[src/rtl/hamming_pkg.sv]
// Shared Hamming(7,4) definitions: codeword geometry, bit positions and the encoder
// used by both the encoder scheduler and the decoder.
package hamming_pkg;

    localparam int CW_W   = 7;
    localparam int DATA_W = 4;

    localparam int P1 = 0;
    localparam int P2 = 1;
    localparam int D3 = 2;
    localparam int P4 = 3;
    localparam int D5 = 4;
    localparam int D6 = 5;
    localparam int D7 = 6;

    // Data bits sit at classic Hamming positions 3,5,6,7; parity bits cover the positions they index.
    function automatic logic [CW_W-1:0] hamming_encode(input logic [DATA_W-1:0] d);
        logic [CW_W-1:0] c;
        c     = '0;
        c[D3] = d[0];
        c[D5] = d[1];
        c[D6] = d[2];
        c[D7] = d[3];
        c[P1] = d[0] ^ d[1] ^ d[3];
        c[P2] = d[0] ^ d[2] ^ d[3];
        c[P4] = d[1] ^ d[2] ^ d[3];
        return c;
    endfunction

endpackage

[src/rtl/hamming_enc_sched_if.sv]
// Requester-side and codeword-side buses of the shared Hamming encoder scheduler.
interface hamming_enc_sched_if
    import hamming_pkg::*;
#(
    parameter int N_REQ = 2,
    parameter int CNT_W = 16
);
    localparam int SRC_W = (N_REQ > 1) ? $clog2(N_REQ) : 1;

    logic [N_REQ-1:0]             req_valid;
    logic [N_REQ-1:0][DATA_W-1:0] req_data;
    logic [N_REQ-1:0]             req_ready;
    logic                         cw_valid;
    logic [CW_W-1:0]              cw_data;
    logic [SRC_W-1:0]             cw_src;
    logic                         cw_ready;
    logic [CNT_W-1:0]             cw_count;

    modport master (
        output req_valid, req_data, cw_ready,
        input  req_ready, cw_valid, cw_data, cw_src, cw_count
    );

    modport slave (
        input  req_valid, req_data, cw_ready,
        output req_ready, cw_valid, cw_data, cw_src, cw_count
    );

endinterface

[src/rtl/hamming_enc_sched_arb.sv]
// Round-robin arbiter: search starts at the pointer and wraps; the pointer moves past the winner on advance.
module rr_arbiter #(
    parameter int N     = 2,
    parameter int SRC_W = (N > 1) ? $clog2(N) : 1
) (
    input  logic             clk,
    input  logic             rst,
    input  logic [N-1:0]     req,
    input  logic             advance,
    output logic [N-1:0]     grant,
    output logic [SRC_W-1:0] grant_idx,
    output logic             any
);

    logic [SRC_W-1:0] rr;
    int               idx;

    always_comb begin
        grant_idx = '0;
        any       = 1'b0;
        idx       = 0;
        for (int k = 0; k < N; k++) begin
            idx = int'(rr) + k;
            if (idx >= N) idx = idx - N;
            if (!any && req[SRC_W'(idx)]) begin
                any       = 1'b1;
                grant_idx = SRC_W'(idx);
            end
        end
    end

    assign grant = any ? (N'(1) << grant_idx) : '0;

    always_ff @(posedge clk or posedge rst) begin
        if (rst) begin
            rr <= '0;
        end else if (advance) begin
            rr <= (int'(grant_idx) == N - 1) ? '0 : grant_idx + 1'b1;
        end
    end

endmodule

[src/rtl/hamming_enc_sched.sv]
// Shares one Hamming(7,4) encoder among N_REQ nibble producers via round-robin and a registered output.
// Optional bit-flip injection on the encoded word is enabled by defining HAMMING_ERR_INJECT_EN.
module hamming_enc_sched
    import hamming_pkg::*;
#(
    parameter int N_REQ = 2,
    parameter int CNT_W = 16
) (
    input  logic                  clk,
    input  logic                  rst,
    hamming_enc_sched_if.slave    bus
`ifdef HAMMING_ERR_INJECT_EN
    ,
    input  logic                  inj_en,
    input  logic [2:0]            inj_pos
`endif
);

    localparam int SRC_W = (N_REQ > 1) ? $clog2(N_REQ) : 1;

    logic [N_REQ-1:0] grant;
    logic [SRC_W-1:0] grant_idx;
    logic             any_req;
    logic             load;
    logic [CW_W-1:0]  enc;
    logic             cw_valid_q;
    logic [CW_W-1:0]  cw_data_q;
    logic [SRC_W-1:0] cw_src_q;
    logic [CNT_W-1:0] cw_count_q;

    rr_arbiter #(.N(N_REQ), .SRC_W(SRC_W)) u_arb (
        .clk       (clk),
        .rst       (rst),
        .req       (bus.req_valid),
        .advance   (load),
        .grant     (grant),
        .grant_idx (grant_idx),
        .any       (any_req)
    );

    // The register may refill in the same cycle it drains; nothing is granted while reset is held.
    assign load          = !rst && any_req && (!cw_valid_q || bus.cw_ready);
    assign bus.req_ready = load ? grant : '0;

    always_comb begin
        enc = hamming_encode(bus.req_data[grant_idx]);
`ifdef HAMMING_ERR_INJECT_EN
        if (inj_en && inj_pos != 3'd7) enc[inj_pos] = ~enc[inj_pos];
`endif
    end

    always_ff @(posedge clk or posedge rst) begin
        if (rst) begin
            cw_valid_q <= 1'b0;
            cw_data_q  <= '0;
            cw_src_q   <= '0;
            cw_count_q <= '0;
        end else begin
            if (cw_valid_q && bus.cw_ready) cw_count_q <= cw_count_q + CNT_W'(1);
            if (load) begin
                cw_valid_q <= 1'b1;
                cw_data_q  <= enc;
                cw_src_q   <= grant_idx;
            end else if (cw_valid_q && bus.cw_ready) begin
                cw_valid_q <= 1'b0;
            end
        end
    end

    assign bus.cw_valid = cw_valid_q;
    assign bus.cw_data  = cw_data_q;
    assign bus.cw_src   = cw_src_q;
    assign bus.cw_count = cw_count_q;

endmodule

[src/flat_wrapper.sv]
// flat-port wrapper written by rule: the top's interface ports become plain ports
module hamming_enc_sched_flat import hamming_pkg::*;
#(
    parameter int N_REQ = 2,
    parameter int CNT_W = 16
)
  (clk, rst, bus_req_valid, bus_req_data, bus_cw_ready, bus_req_ready, bus_cw_valid, bus_cw_data, bus_cw_src, bus_cw_count);
  hamming_enc_sched_if #(.N_REQ(N_REQ), .CNT_W(CNT_W)) bus_i ();
  input  logic clk;
  input  logic rst;
  input wire logic [$bits(bus_i.req_valid)-1:0] bus_req_valid;
  input wire logic [$bits(bus_i.req_data)-1:0] bus_req_data;
  input wire logic [$bits(bus_i.cw_ready)-1:0] bus_cw_ready;
  output wire logic [$bits(bus_i.req_ready)-1:0] bus_req_ready;
  output wire logic [$bits(bus_i.cw_valid)-1:0] bus_cw_valid;
  output wire logic [$bits(bus_i.cw_data)-1:0] bus_cw_data;
  output wire logic [$bits(bus_i.cw_src)-1:0] bus_cw_src;
  output wire logic [$bits(bus_i.cw_count)-1:0] bus_cw_count;
  assign bus_i.req_valid = bus_req_valid;
  assign bus_i.req_data = bus_req_data;
  assign bus_i.cw_ready = bus_cw_ready;
  assign bus_req_ready = bus_i.req_ready;
  assign bus_cw_valid = bus_i.cw_valid;
  assign bus_cw_data = bus_i.cw_data;
  assign bus_cw_src = bus_i.cw_src;
  assign bus_cw_count = bus_i.cw_count;
  hamming_enc_sched #(.N_REQ(N_REQ), .CNT_W(CNT_W)) u_core (.clk(clk), .rst(rst), .bus(bus_i));
endmodule
[config.mk]
export PLATFORM = asap7
export DESIGN_NAME = hamming_enc_sched_flat
export DESIGN_NICKNAME = d
export VERILOG_FILES = /design/src/rtl/hamming_pkg.sv /design/src/rtl/hamming_enc_sched_if.sv /design/src/rtl/hamming_enc_sched_arb.sv /design/src/rtl/hamming_enc_sched.sv /design/src/flat_wrapper.sv
export SDC_FILE = /design/constraint.sdc
export NUM_CORES = 1
export LEC_CHECK = 0
export ABC_AREA = 1
export BUFFER_PORTS_ARGS = -buffer_cell BUFx3_ASAP7_75t_R
export CORE_ASPECT_RATIO = 1.2
export CORE_MARGIN = 1
export CORE_UTILIZATION = 25
export CORNER = BC
export CTS_BUF_LIST = BUFx4_ASAP7_75t_R BUFx8_ASAP7_75t_R BUFx16f_ASAP7_75t_R
export DETAILED_ROUTE_END_ITERATION = 7
export GPL_TIMING_DRIVEN = 0
export PLACE_DENSITY = 0.45
export RECOVER_POWER = 100
export SKIP_LAST_GASP = 1
export SLEW_MARGIN = 25
export SYNTH_ARGS = -nofsm -noshare
export SYNTH_HDL_FRONTEND = slang
export SYNTH_HIERARCHICAL = 1
export SYNTH_MINIMUM_KEEP_SIZE = 0
export SYNTH_SLANG_ARGS = --single-unit
[constraint.sdc]
# times in ps, capacitances in fF
create_clock -name clk -period 400 [get_ports clk]
set_input_delay 80 -clock clk [delete_from_list [all_inputs] [get_ports clk]]
set_output_delay 80 -clock clk [all_outputs]
set_load 1 [all_outputs]
== Word level (Yosys, flattened, before mapping) ==
Cells that the tools add are included.

* Word-level logic and storage cells: 48
* Register bits after elaboration: 26
* Bits of input ports: 13

* Add/subtract/negate cells: 5
* Multiplexer cells: 17
* $lt $le $gt $ge: 5
* Reductions and logical operators: 9
* Bitwise logic cells: 6
* Shift operators: 1

{| class="wikitable"
|+ Operators with widths
! cell !! number
|-
| adder 16 x 1 -> 16 bit (second input constant) || 1
|-
| two-way mux 1 bit || 13
|-
| two-way mux 4 bit || 2
|-
| < comparator 1 x 3 -> 1 bit (second input constant) || 2
|-
| bitwise XOR 1 bit || 6
|-
| logical AND 1 bit || 4
|-
| two-way mux 2 bit || 2
|-
| logical NOT 1 bit || 3
|-
| adder 1 x 1 -> 2 bit (second input constant) || 1
|-
| >= comparator 1 x 2 -> 1 bit (second input constant) || 1
|-
| >= comparator 2 bit (second input constant) || 1
|-
| < comparator 1 x 2 -> 1 bit (second input constant) || 1
|-
| nonzero test 2 bit || 1
|-
| left shift 1 x 1 -> 2 bit (first input constant) || 1
|-
| subtractor 1 bit (second input constant) || 2
|-
| adder 1 bit (second input constant) || 1
|-
| logical OR 1 bit || 1
|}

== Longest topological paths before layout ==
Gate-level depths: netlist (run 1).

* Depth in word-level cells: 13
* Depth in mapped cells: 8
* Gate-level depth less buffers: 7

== Modules after synthesis ==
The synthesis (run 1) kept the hierarchy.

{| class="wikitable"
|+ Modules (own cells, without submodules)
! module !! sequential area each (um^2) !! instances !! cells each !! area each (um^2)
|-
| hamming_enc_sched || 9.477 || 1 || 155 || 22.366
|-
| rr_arbiter || 0.379 || 1 || 11 || 1.181
|}

== Least setup slack after synthesis (run 1) ==
OpenSTA, ideal clock, no wires.

* Kind: input to output
* Start: input rst
* End: output bus_req_ready[0]
* Required time: 320.0 ps
* Path buffers: 0
* Arrival time: 149.9 ps
* Setup slack: 170.1 ps
* Cell stages on the path: 3
* Cell sequence: INVx2 AND2x4 AND3x1

* Cells in the longest elaborated chain, start to end: 4

{| class="wikitable"
|+ Ends and longest elaborated chain
! element !! line !! source
|-
| start, declared || flat_wrapper.sv:10 || <nowiki>input logic rst;</nowiki>
|-
| logical NOT 1 bit || hamming_enc_sched.sv:42 || <nowiki>assign load = !rst && any_req && (!cw_valid_q || bus.cw_ready);</nowiki>
|-
| logical AND 1 bit (2 in series) || hamming_enc_sched.sv:42 ||
|-
| two-way mux 2 bit || hamming_enc_sched.sv:43 || <nowiki>assign bus.req_ready = load ? grant : '0;</nowiki>
|-
| end, declared || flat_wrapper.sv:14 || <nowiki>output wire logic [$bits(bus_i.req_ready)-1:0] bus_req_ready;</nowiki>
|}

No other way between the ends.

== Worst setup path in the final report (run 1) ==
Same ends and word-level chain as after synthesis.

==> results of run 1 <==
[power by group]
part           internal (uW)  switching (uW)  leakage (uW)
sequential               118            25.8       0.00298
combinational           76.2            75.8        0.0117
clock                   29.4            29.8      0.000381
[layer usage]
metal / routed length (um) / global-route usage [%]
M2: 169 / 8.22
M4: 32 / 2.08
M5: 9 / 1.07
M7: 0 / 0
M3: 220 / 8.34
M6: 0 / 0
[critical path: stages]
cell and delay [ps]:
BUFx2_ASAP7_75t_R 12, INVx1_ASAP7_75t_R 69, AND2x2_ASAP7_75t_R 31, AND3x1_ASAP7_75t_R 19
BUFx2_ASAP7_75t_R 14
[registers in the layout (all words and copies together) (netlist names)]
register	count
u_core/bus.cw_count	16
u_core/bus.cw_data	7
u_core/bus.cw_src	1
u_core/u_arb/rr	1
u_core/bus.cw_valid	1
[cell usage after synthesis]
library cell and count:
XOR2x2_ASAP7_75t_R 12, BUFx2_ASAP7_75t_R 2, TIEHIx1_ASAP7_75t_R 2, DFFASRHQNx1_ASAP7_75t_R 26, AND2x2_ASAP7_75t_R 6, XOR2x1_ASAP7_75t_R 1
INVx11_ASAP7_75t_R 1, AOI21x1_ASAP7_75t_R 8, AND2x4_ASAP7_75t_R 3, AND3x1_ASAP7_75t_R 7, NOR2x1_ASAP7_75t_R 20, OR4x1_ASAP7_75t_R 2
INVx5_ASAP7_75t_R 1, OA21x2_ASAP7_75t_R 1, AND4x1_ASAP7_75t_R 1, AO21x2_ASAP7_75t_R 1, OAI21x1_ASAP7_75t_R 3, INVx1_ASAP7_75t_R 27
AOI22x1_ASAP7_75t_R 1, NAND2x1_ASAP7_75t_R 10, AO21x1_ASAP7_75t_R 7, INVx2_ASAP7_75t_R 4, BUFx12f_ASAP7_75t_R 1, OR2x2_ASAP7_75t_R 5
NAND3x1_ASAP7_75t_R 1, NOR2x2_ASAP7_75t_R 3, NAND2x2_ASAP7_75t_R 9, NOR3x2_ASAP7_75t_R 1
[path summary, 6_finish.rpt]
path | slack, ps | endpoint | cells past startpoint | start
hold / removal | 35 | u_core/u_arb/rr | 2 | rst
max in group asynchronous | 297 | u_core/bus.cw_count[4] | 2 | rst
setup / recovery | 93 | bus_req_ready[0] | 5 | rst
setup reg to reg | 190 | u_core/bus.cw_data[0] | 8 | u_core/bus.cw_valid
hold reg to reg | 38 | u_core/bus.cw_data[6] | 1 | u_core/bus.cw_data[6]
min in group clk | 38 | u_core/bus.cw_data[6] | 1 | u_core/bus.cw_data[6]
[kinds of logic (layout without fill, tap and decap cells)]
kind of cell / Yosys count / count (layout) / share of synthesized area [%]
and+or+nand+nor: 68 / 68 / 30.3
buffers and inverters: 36 / 78 / 8.98
DFF: 26 / 26 / 41.9
AOI/OAI and AO/OA: 21 / 21 / 9.54
xor gates and xnor gates: 13 / 13 / 8.92
other: 2 / 26 / 0.372
[final cells by class]
cell class | count | share of cell area [%]
well taps | 78 | 7.71
inverters | 33 | 5.14
tie cells | 26 | 3.86
flip-flops and latches | 26 | 33.4
multi-input cells | 102 | 37.5
clock buffers | 4 | 1.63
repair buffers | 38 | 9.99
plain buffers | 3 | 0.741
[stage by stage]
step	power [uW]	hold slack [ps]	area (um2)	cells	utilization, %
final	355	34.5	29.5	310	31.8
after global routing	371	32.7	29.5	310	31.8
after CTS	378	33.0	30.7	310	33.1
after detailed placement	318	38.7	30.2	306	32.6
after global placement	318	38.3	30.2	306	32.6
after floorplan	266	37.0	24.6	190	-
==> out/metrics.cfg, run 1 <==
[status]
run_status=finished, final reports clean

[yosys]
post_synth_inst_count=166
yosys_register_bits=26
synth-warning-count=34
synth_sequential_area_ratio_pct=41.9
synth_top_cells_by_area=DFFASRHQNx1_ASAP7_75t_R 42%, XOR2x2_ASAP7_75t_R 8.2%, NOR2x1_ASAP7_75t_R 7.4%, NAND2x2_ASAP7_75t_R 5.6%, INVx1_ASAP7_75t_R 5.0%
netlist-cell-type-count=28
synth.largest_area_cell=DFFASRHQNx1_ASAP7_75t_R
synth.avg_cell_area_um2=0.142
synthDominantCellAreaShare_pct=41.9
syn_area_um2=23.5

[timing]
max_slew_margin_pct=50.1
final-hold-violation-count=0
achievable-frequency_mhz=3260
layout_worst_path_cycle_share_pct=76.7
drv_slew=0
finalSetupViolCount=0
worst-slew-pin-transition_ps=160
grt_setup_unrepaired=no
setup_slack_ps=93.3
finalWorstPathRequiredPeriod_ps=307
fin_worst_skew_ps=2.52
finalSetupTns_ps=0

[global_routing]
grt_first_pass_wirelength_um=725
groute.usage.overall_pct=4.04
grt_max_degree=27
gr-total-overflow=0
number_of_global_route_vias_before_repair=1530

[route]
wl_per_cell_um=1.39
detail_route.first_pass.iterations=4
route.detailed.drc=0
drt-vias-per-instance=4.72
route.vias.total=1464
final_antenna_net_count=0
initialDrtViolationCount=6
finalWirelength_um=432

[critical_path]
worst-endpoint-arrival_ps=227
critPathRequiredTime_ps=320
path_class=in2out
cp-end-kind=output pin
cp-start-kind=input pin
timing.critical_path.fanout_max=26

[clock_network]
cts_inserted_buffers=3
postCtsResizedCells=0
clock_tree.root_cell=BUFx4_ASAP7_75t_R
clk_latency_ps=40
htree_levels=1
clock_sinks=26
clk_path_buf_depth=2
post_cts.repair.setup_buffers=0
cts.reportedPaths.clkPinSlew_ps=20
cts_hold_buffers=0
tritoncts=built

[floorplan]
core_region_area_um2=92.7
die_width_um=10.9
floorplan.die_area_um2=137
dieHeight_um=12.6
placement_rows=39
io_pins=40
start_util_pct=25.4

[layout]
seq_area_um2=9.86
insertedDiodeCount=0
post_route_cells_drive_above_1_share_pct=36.2
layout_fillers=500
area_delta_synth_final_pct=25.3
num-nets-final=246
layout.cells.most_common_list=31 x INVx1_ASAP7_75t_R, 29 x BUFx2_ASAP7_75t_R, 26 x DFFASRHQNx1_ASAP7_75t_R, 26 x TIEHIx1_ASAP7_75t_R, 20 x NOR2x1_ASAP7_75t_R
layout.cells.most_common=INVx1_ASAP7_75t_R
multi_input_comb_area_um2=11.1

[placed_design]
hpwlAfterDp_um=350
place_ws_ps=132
globalplace.congestion=0.518
portBuffers=38

[hold_path]
hold_path_class=in2async

[flow_run]
number_of_maximum_capacitance_violations=0

[power_and_ir_drop]
powerDensity_mw_per_mm2=12000
largest_voltage_drop_on_the_vdd_net_mv=1.96
power.leakage_uw=0.0151

Note: power is estimated with default switching activity, not from simulation.
==> run 2, diff against run 1 <==
--- a/config.mk
+++ b/config.mk
@@ -14,7 +14,7 @@
 export CTS_BUF_LIST = BUFx4_ASAP7_75t_R BUFx8_ASAP7_75t_R BUFx16f_ASAP7_75t_R
 export DETAILED_ROUTE_END_ITERATION = 7
 export GPL_TIMING_DRIVEN = 0
-export PLACE_DENSITY = 0.45
+export PLACE_DENSITY = 0.46
 export RECOVER_POWER = 100
 export SKIP_LAST_GASP = 1
 export SLEW_MARGIN = 25
==> constraint.sdc (replaced) <==
# times in ps, capacitances in fF
create_clock -name clk -period 270 [get_ports clk]
set_input_delay 54 -clock clk [delete_from_list [all_inputs] [get_ports clk]]
set_output_delay 54 -clock clk [all_outputs]
set_load 1 [all_outputs]
==> run 2 against run 1 <==
Against the previous run: flip-flop and latch count stayed put; largest cell class unchanged; final area is 0.20% higher; critical endpoint is now bus_req_ready[1]; routed wire length is 4.2% lower; non-clock buffer count stayed put; die area stayed put; hold slack worse by 26 ps.
==> out/metrics.cfg, run 2 (synthesis results as in run 1) <==
[route]
initialDrtViolationCount=24  ; +18
wl_per_cell_um=1.34  ; -4.2%
route.detailed.drc=0  ; unchanged
m3RoutedLength_um=216  ; -1.8%
route.vias.total=1480  ; +1.1%
wl_m4_um=18  ; -44%
final_antenna_net_count=0  ; unchanged
finalWirelength_um=414  ; -4.2%
detail_route.first_pass.iterations=2  ; -2
drt-m2-wl_um=168  ; -0.59%
drt-vias-per-instance=4.77  ; +1.1%

[layout]
finish.utilization_pct=31.9  ; +0.063 points
layout.cell_area.non_filler_um2=29.6  ; +0.20%
largest_reg_flops=16  ; unchanged
finalNonFillerCells=310  ; unchanged
layout.cells.most_common_list=30 x INVx1_ASAP7_75t_R, 29 x BUFx2_ASAP7_75t_R, 26 x DFFASRHQNx1_ASAP7_75t_R, 26 x TIEHIx1_ASAP7_75t_R, 20 x NOR2x1_ASAP7_75t_R
num-nets-final=246  ; unchanged
insertedDiodeCount=0  ; unchanged
post_route_cells_drive_above_1_share_pct=36.6  ; +0.43 points
area_delta_synth_final_pct=25.5
layout.cells.most_common=INVx1_ASAP7_75t_R

[timing]
worst-slew-pin-transition_ps=87.3  ; -72.3 ps
fin_worst_skew_ps=2.72  ; +0.203 ps
finalSetupTns_ps=0  ; unchanged
finalWorstPathRequiredPeriod_ps=226
achievable-frequency_mhz=4420
grt_setup_unrepaired=no
final-hold-violation-count=0  ; unchanged
finalSetupViolCount=0  ; unchanged
drv_slew=0  ; unchanged
max_slew_margin_pct=72.7  ; +23 points
layout_worst_path_cycle_share_pct=83.8

[flow_run]
number_of_maximum_capacitance_violations=0  ; unchanged

[critical_path]
worst-endpoint-arrival_ps=172  ; -54 ps
critPathRequiredTime_ps=216  ; -104 ps
reg2reg_depth=8  ; unchanged
timing.reg2reg.setup_slack_ps=58  ; -132 ps
startpoint_of_the_worst_register_to_register_path=u_core/bus.cw_valid
cp-start-kind=flip-flop
path_class=reg2out
reg2reg_to=u_core/bus.cw_data[3]
cp-end-kind=output pin
timing.critical_path.fanout_max=8  ; -69%

[clock_network]
cts_hold_buffers=0  ; unchanged
postCtsResizedCells=0  ; unchanged
clock_tree.root_cell=BUFx4_ASAP7_75t_R
clock_sinks=26  ; unchanged
cts_inserted_buffers=3  ; unchanged
htree_levels=1  ; unchanged
post_cts.repair.setup_buffers=0  ; unchanged
clk_path_buf_depth=2  ; unchanged
clk_latency_ps=41  ; about the same
cts.reportedPaths.clkPinSlew_ps=22  ; +2 ps
tritoncts=built

[placed_design]
hpwlAfterDp_um=342  ; -2.3%
portBuffers=38  ; unchanged
placed_area_um2=30.2  ; unchanged
globalplace.congestion=0.533  ; +3.0%
place_inst=306  ; unchanged

[floorplan]
dieHeight_um=12.6  ; unchanged
io_pins=40  ; unchanged
floorplan.die_area_um2=137  ; unchanged
die_width_um=10.9  ; unchanged
start_util_pct=25.4  ; unchanged
core_region_area_um2=92.7  ; unchanged
placement_rows=39  ; unchanged

[global_routing]
grt_max_degree=27  ; unchanged
gr-total-overflow=0  ; unchanged
groute.usage.overall_pct=3.92  ; -0.12 points
grt_first_pass_wirelength_um=694  ; -4.3%
number_of_global_route_vias_before_repair=1467  ; -4.1%

[power_and_ir_drop]
largest_voltage_drop_on_the_vdd_net_mv=2.88  ; +47%
power.leakage_uw=0.0151  ; +0.50%
powerDensity_mw_per_mm2=17800  ; +48%

[hold_path]
hold_path_class=in2async

[status]
run_status=finished, final reports clean

## run 2: where the power goes
part / leakage [uW] / total, uW / switching (uW) / internal, uW
combinational: 0.0118 / 226 / 113 / 113
sequential: 0.00298 / 212 / 38.0 / 174
clock: 0.000381 / 89.4 / 45.9 / 43.6
total: 0.0151 / 527 / 197 / 330
## run 2: stage by stage
stage / power, uW / hold WS [ps] / setup WS (ps)
after floorplan: 394 / 37.0 / 80.8
after global placement: 470 / 38.6 / 51.8
after detailed placement: 471 / 38.2 / 52.2
after CTS: 558 / 6.16 / 41.0
after global routing: 550 / 6.90 / 34.8
final: 527 / 8.28 / 43.7
## run 2: area by class of cell
class	instances	area [um2]
Multi-Input combinational cell	102	11.1
Buffer	3	0.219
Inverter	33	1.53
Sequential cell	26	9.86
Fill cell	492	63.1
Clock buffer	4	0.481
Tie cell	26	1.14
Tap cell	78	2.27
Timing Repair Buffer	38	2.95
## run 2: critical path, cell delays in order, from the launching register on
cell                     delay [ps]
DFFASRHQNx1_ASAP7_75t_R          54
NOR2x1_ASAP7_75t_R               27
BUFx2_ASAP7_75t_R                20
AND3x1_ASAP7_75t_R               17
BUFx2_ASAP7_75t_R                13
## run 2: routing by layer
| metal | part of all wire (%) | GRT usage, % |
|---|---|---|
| M7 | 0 | 0 |
| M3 | 52 | 8.52 |
| M4 | 4.3 | 1.27 |
| M6 | 0 | 0 |
| M5 | 2.7 | 1.07 |
| M2 | 41 | 8.14 |
## run 2: worst max-delay path by stage
stage	from	to	slack, ps	depth (start not counted)
floorplan	rst	u_core/bus.cw_data[0]	81	8
global placement	rst	u_core/bus.cw_data[0]	52	9
detailed placement	rst	u_core/bus.cw_data[3]	52	9
CTS	u_core/u_arb/rr	bus_req_ready[1]	41	4
global route	u_core/u_arb/rr	bus_req_ready[1]	35	4
finish	u_core/u_arb/rr	bus_req_ready[1]	44	4
==> run 3, diff against run 2 <==
==> constraint.sdc (replaced) <==
# times in ps, capacitances in fF
create_clock -name clk -period 199 [get_ports clk]
set_input_delay 39.8 -clock clk [delete_from_list [all_inputs] [get_ports clk]]
set_output_delay 39.8 -clock clk [all_outputs]
set_load 1 [all_outputs]
==> run 3 against run 2 <==
Against the previous run: register-to-register slack worse by 49 ps; worst setup slack lost 38 ps; hold slack got worse by 1.9 ps; non-clock buffer count increased by 5; clock power rose by 35%; first-iteration DRC count grew 17%; utilization increased by 0.94 points; sequential share of layout area fell by 0.96 points; critical endpoint is now bus_req_ready[0]; highest routed layer unchanged.
==> out/metrics.cfg, run 3 (synthesis results as in run 1) <==
[status]
run_status=finished, final reports clean

[critical_path]
critical_path_slowest_stage_cell=DFFASRHQNx1_ASAP7_75t_R
startpoint_of_the_worst_register_to_register_path=u_core/bus.cw_valid
timing.critical_path.max_delay_family=flip-flops
path_common_cell=BUFx3_ASAP7_75t_R
max_stage_delay_ps=51  ; -3 ps
timing.critical_path.from=u_core/u_arb/rr
path_cells=BUFx3, AND2x4, AND3x1, BUFx3
critPathRequiredTime_ps=159  ; -57 ps
worst-endpoint-arrival_ps=154  ; -19 ps
cp-start-kind=flip-flop
timing.critical_path.fanout_max=3  ; -5
critical_path.n_buffers_inverters=2  ; unchanged
cp-end-kind=output pin
path_class=reg2out

[clock_network]
clock_sinks=26  ; unchanged
clk_path_buf_depth=2  ; unchanged
cts.reportedPaths.clkPinSlew_ps=22  ; about the same
tritoncts=built
clk_latency_ps=41  ; about the same
htree_levels=1  ; unchanged
clock_tree.root_cell=BUFx4_ASAP7_75t_R
cts_inserted_buffers=3  ; unchanged

[floorplan]
io_pins=40  ; unchanged
floorplan.die_area_um2=137  ; unchanged
core_region_area_um2=92.7  ; unchanged
dieHeight_um=12.6  ; unchanged
start_util_pct=25.4  ; unchanged
placement_rows=39  ; unchanged
die_width_um=10.9  ; unchanged

[timing]
fin_worst_skew_ps=2.78  ; +0.0566 ps
grt_setup_unrepaired=no
drv_slew=0  ; unchanged
worst-slew-pin-transition_ps=88.7  ; +1.46 ps
achievable-frequency_mhz=5170
max_slew_margin_pct=72.3  ; -0.46 points
layout_worst_path_cycle_share_pct=97.3
finalSetupViolCount=0  ; unchanged
final-hold-violation-count=0  ; unchanged
finalWorstPathRequiredPeriod_ps=194

[layout]
layout.cells.most_common_list=29 x BUFx2_ASAP7_75t_R, 29 x INVx1_ASAP7_75t_R, 26 x DFFASRHQNx1_ASAP7_75t_R, 26 x TIEHIx1_ASAP7_75t_R, 19 x NOR2x1_ASAP7_75t_R
largest_reg_flops=16  ; unchanged
area_delta_synth_final_pct=29.2
post_route_cells_drive_above_1_share_pct=39.7  ; +3.0 points
finalNonFillerCells=315  ; +1.6%
num-nets-final=251  ; +2.0%
layout_fillers=496  ; +0.81%
insertedDiodeCount=0  ; unchanged

[power_and_ir_drop]
largest_voltage_drop_on_the_vdd_net_mv=3.99  ; +38%
powerDensity_mw_per_mm2=24100  ; +35%
power.leakage_uw=0.0162  ; +6.9%
post_layout_total_power_uw=734  ; +39%

[route]
wl_per_cell_um=1.32  ; -1.1%
drt-vias-per-instance=4.74  ; -0.72%
route.detailed.drc=0  ; unchanged
initialDrtViolationCount=28  ; +17%
route.vias.total=1493  ; +0.88%
finalWirelength_um=416  ; +0.48%
detail_route.first_pass.iterations=2  ; unchanged
final_antenna_net_count=0  ; unchanged

[placed_design]
hpwlAfterDp_um=342  ; unchanged
place_inst=306  ; unchanged
portBuffers=38  ; unchanged
globalplace.congestion=0.533  ; unchanged

[global_routing]
grt_first_pass_wirelength_um=700  ; +0.86%
number_of_global_route_vias_before_repair=1491  ; +1.6%
gr-total-overflow=0  ; unchanged
grt_max_degree=27  ; unchanged
groute.usage.overall_pct=3.95  ; +0.025 points

[flow_run]
number_of_maximum_capacitance_violations=0  ; unchanged

[hold_path]
hold_path_class=in2async

run 3: cell count changes in the layout (fill, tap and decap cells not counted), sizes merged:
| cell | change |
|---|---|
| BUF | +5 |
run 3: per-stage QoR:
step                TNS, ps  hold WS [ps]  area (um2)  utilization, %  setup WS, ps
floorplan                 0          25.7        24.6               -          24.0
global placement      -14.4          38.0        30.2            32.6         -4.98
detailed placement    -13.2          38.2        30.2            32.6         -4.62
CTS                       0          3.95        30.9            33.3         0.412
global route              0          5.39        30.4            32.8        0.0922
finish                    0          6.36        30.4            32.8          5.42
run 3: routing by layer:
layer  vias to the layer above  wire length, um  global-route usage, %
M1                         611                -                      -
M2                         815              167                   8.17
M3                          49              220                   8.60
M4                          18               18                   1.27
M5                           0               10                   1.07
M6                           0                0                      0
M7                           -                0                      0
run 3: worst paths after layout:
| check | endpoint | slack [ps] | depth (start not counted) |
|---|---|---|---|
| max reg2reg | u_core/bus.cw_data[3] | 10 | 8 |
| min in group clk | u_core/u_arb/rr | 23 | 4 |
| max in group asynchronous | u_core/bus.cw_count[8] | 164 | 2 |
| min | u_core/u_arb/rr | 6 | 3 |
| max | bus_req_ready[0] | 5 | 4 |
| min reg2reg | u_core/bus.cw_data[6] | 39 | 1 |
run 3: worst reg2reg max path: stages (launching register included):
cell	delay (ps)
DFFASRHQNx1_ASAP7_75t_R	54
INVx5_ASAP7_75t_R	11
NAND2x2_ASAP7_75t_R	13
AND2x2_ASAP7_75t_R	16
BUFx2_ASAP7_75t_R	33
INVx11_ASAP7_75t_R	12
NOR2x2_ASAP7_75t_R	14
AOI21x1_ASAP7_75t_R	13
NAND2x2_ASAP7_75t_R	10
run 3: what timing repair did:
item,CTS,global route
setup endpoints to repair,1,2
pin swaps,0,2
setup buffers,1,3
hold buffers,1,0
resized for setup,1,1
hold endpoints to repair,1,0
gates cloned,0,0
run 3: layout make-up:
cell class                 instances  area, um2  area share, %
multi-input combinational        102       11.4           37.5
clock buffer                       4      0.481           1.58
sequential                        26       9.86           32.4
tie                               26       1.14           3.74
tap                               78       2.27           7.47
timing repair buffer              43       3.38           11.1
inverter                          33       1.68           5.51
buffer                             3      0.219          0.719
run 3: where the power goes:
group	total (uW)	internal [uW]	leakage [uW]	switching (uW)
clock network	121	59.1	0.000381	62.2
registers	287	236	0.00298	50.9
logic	325	163	0.0128	162
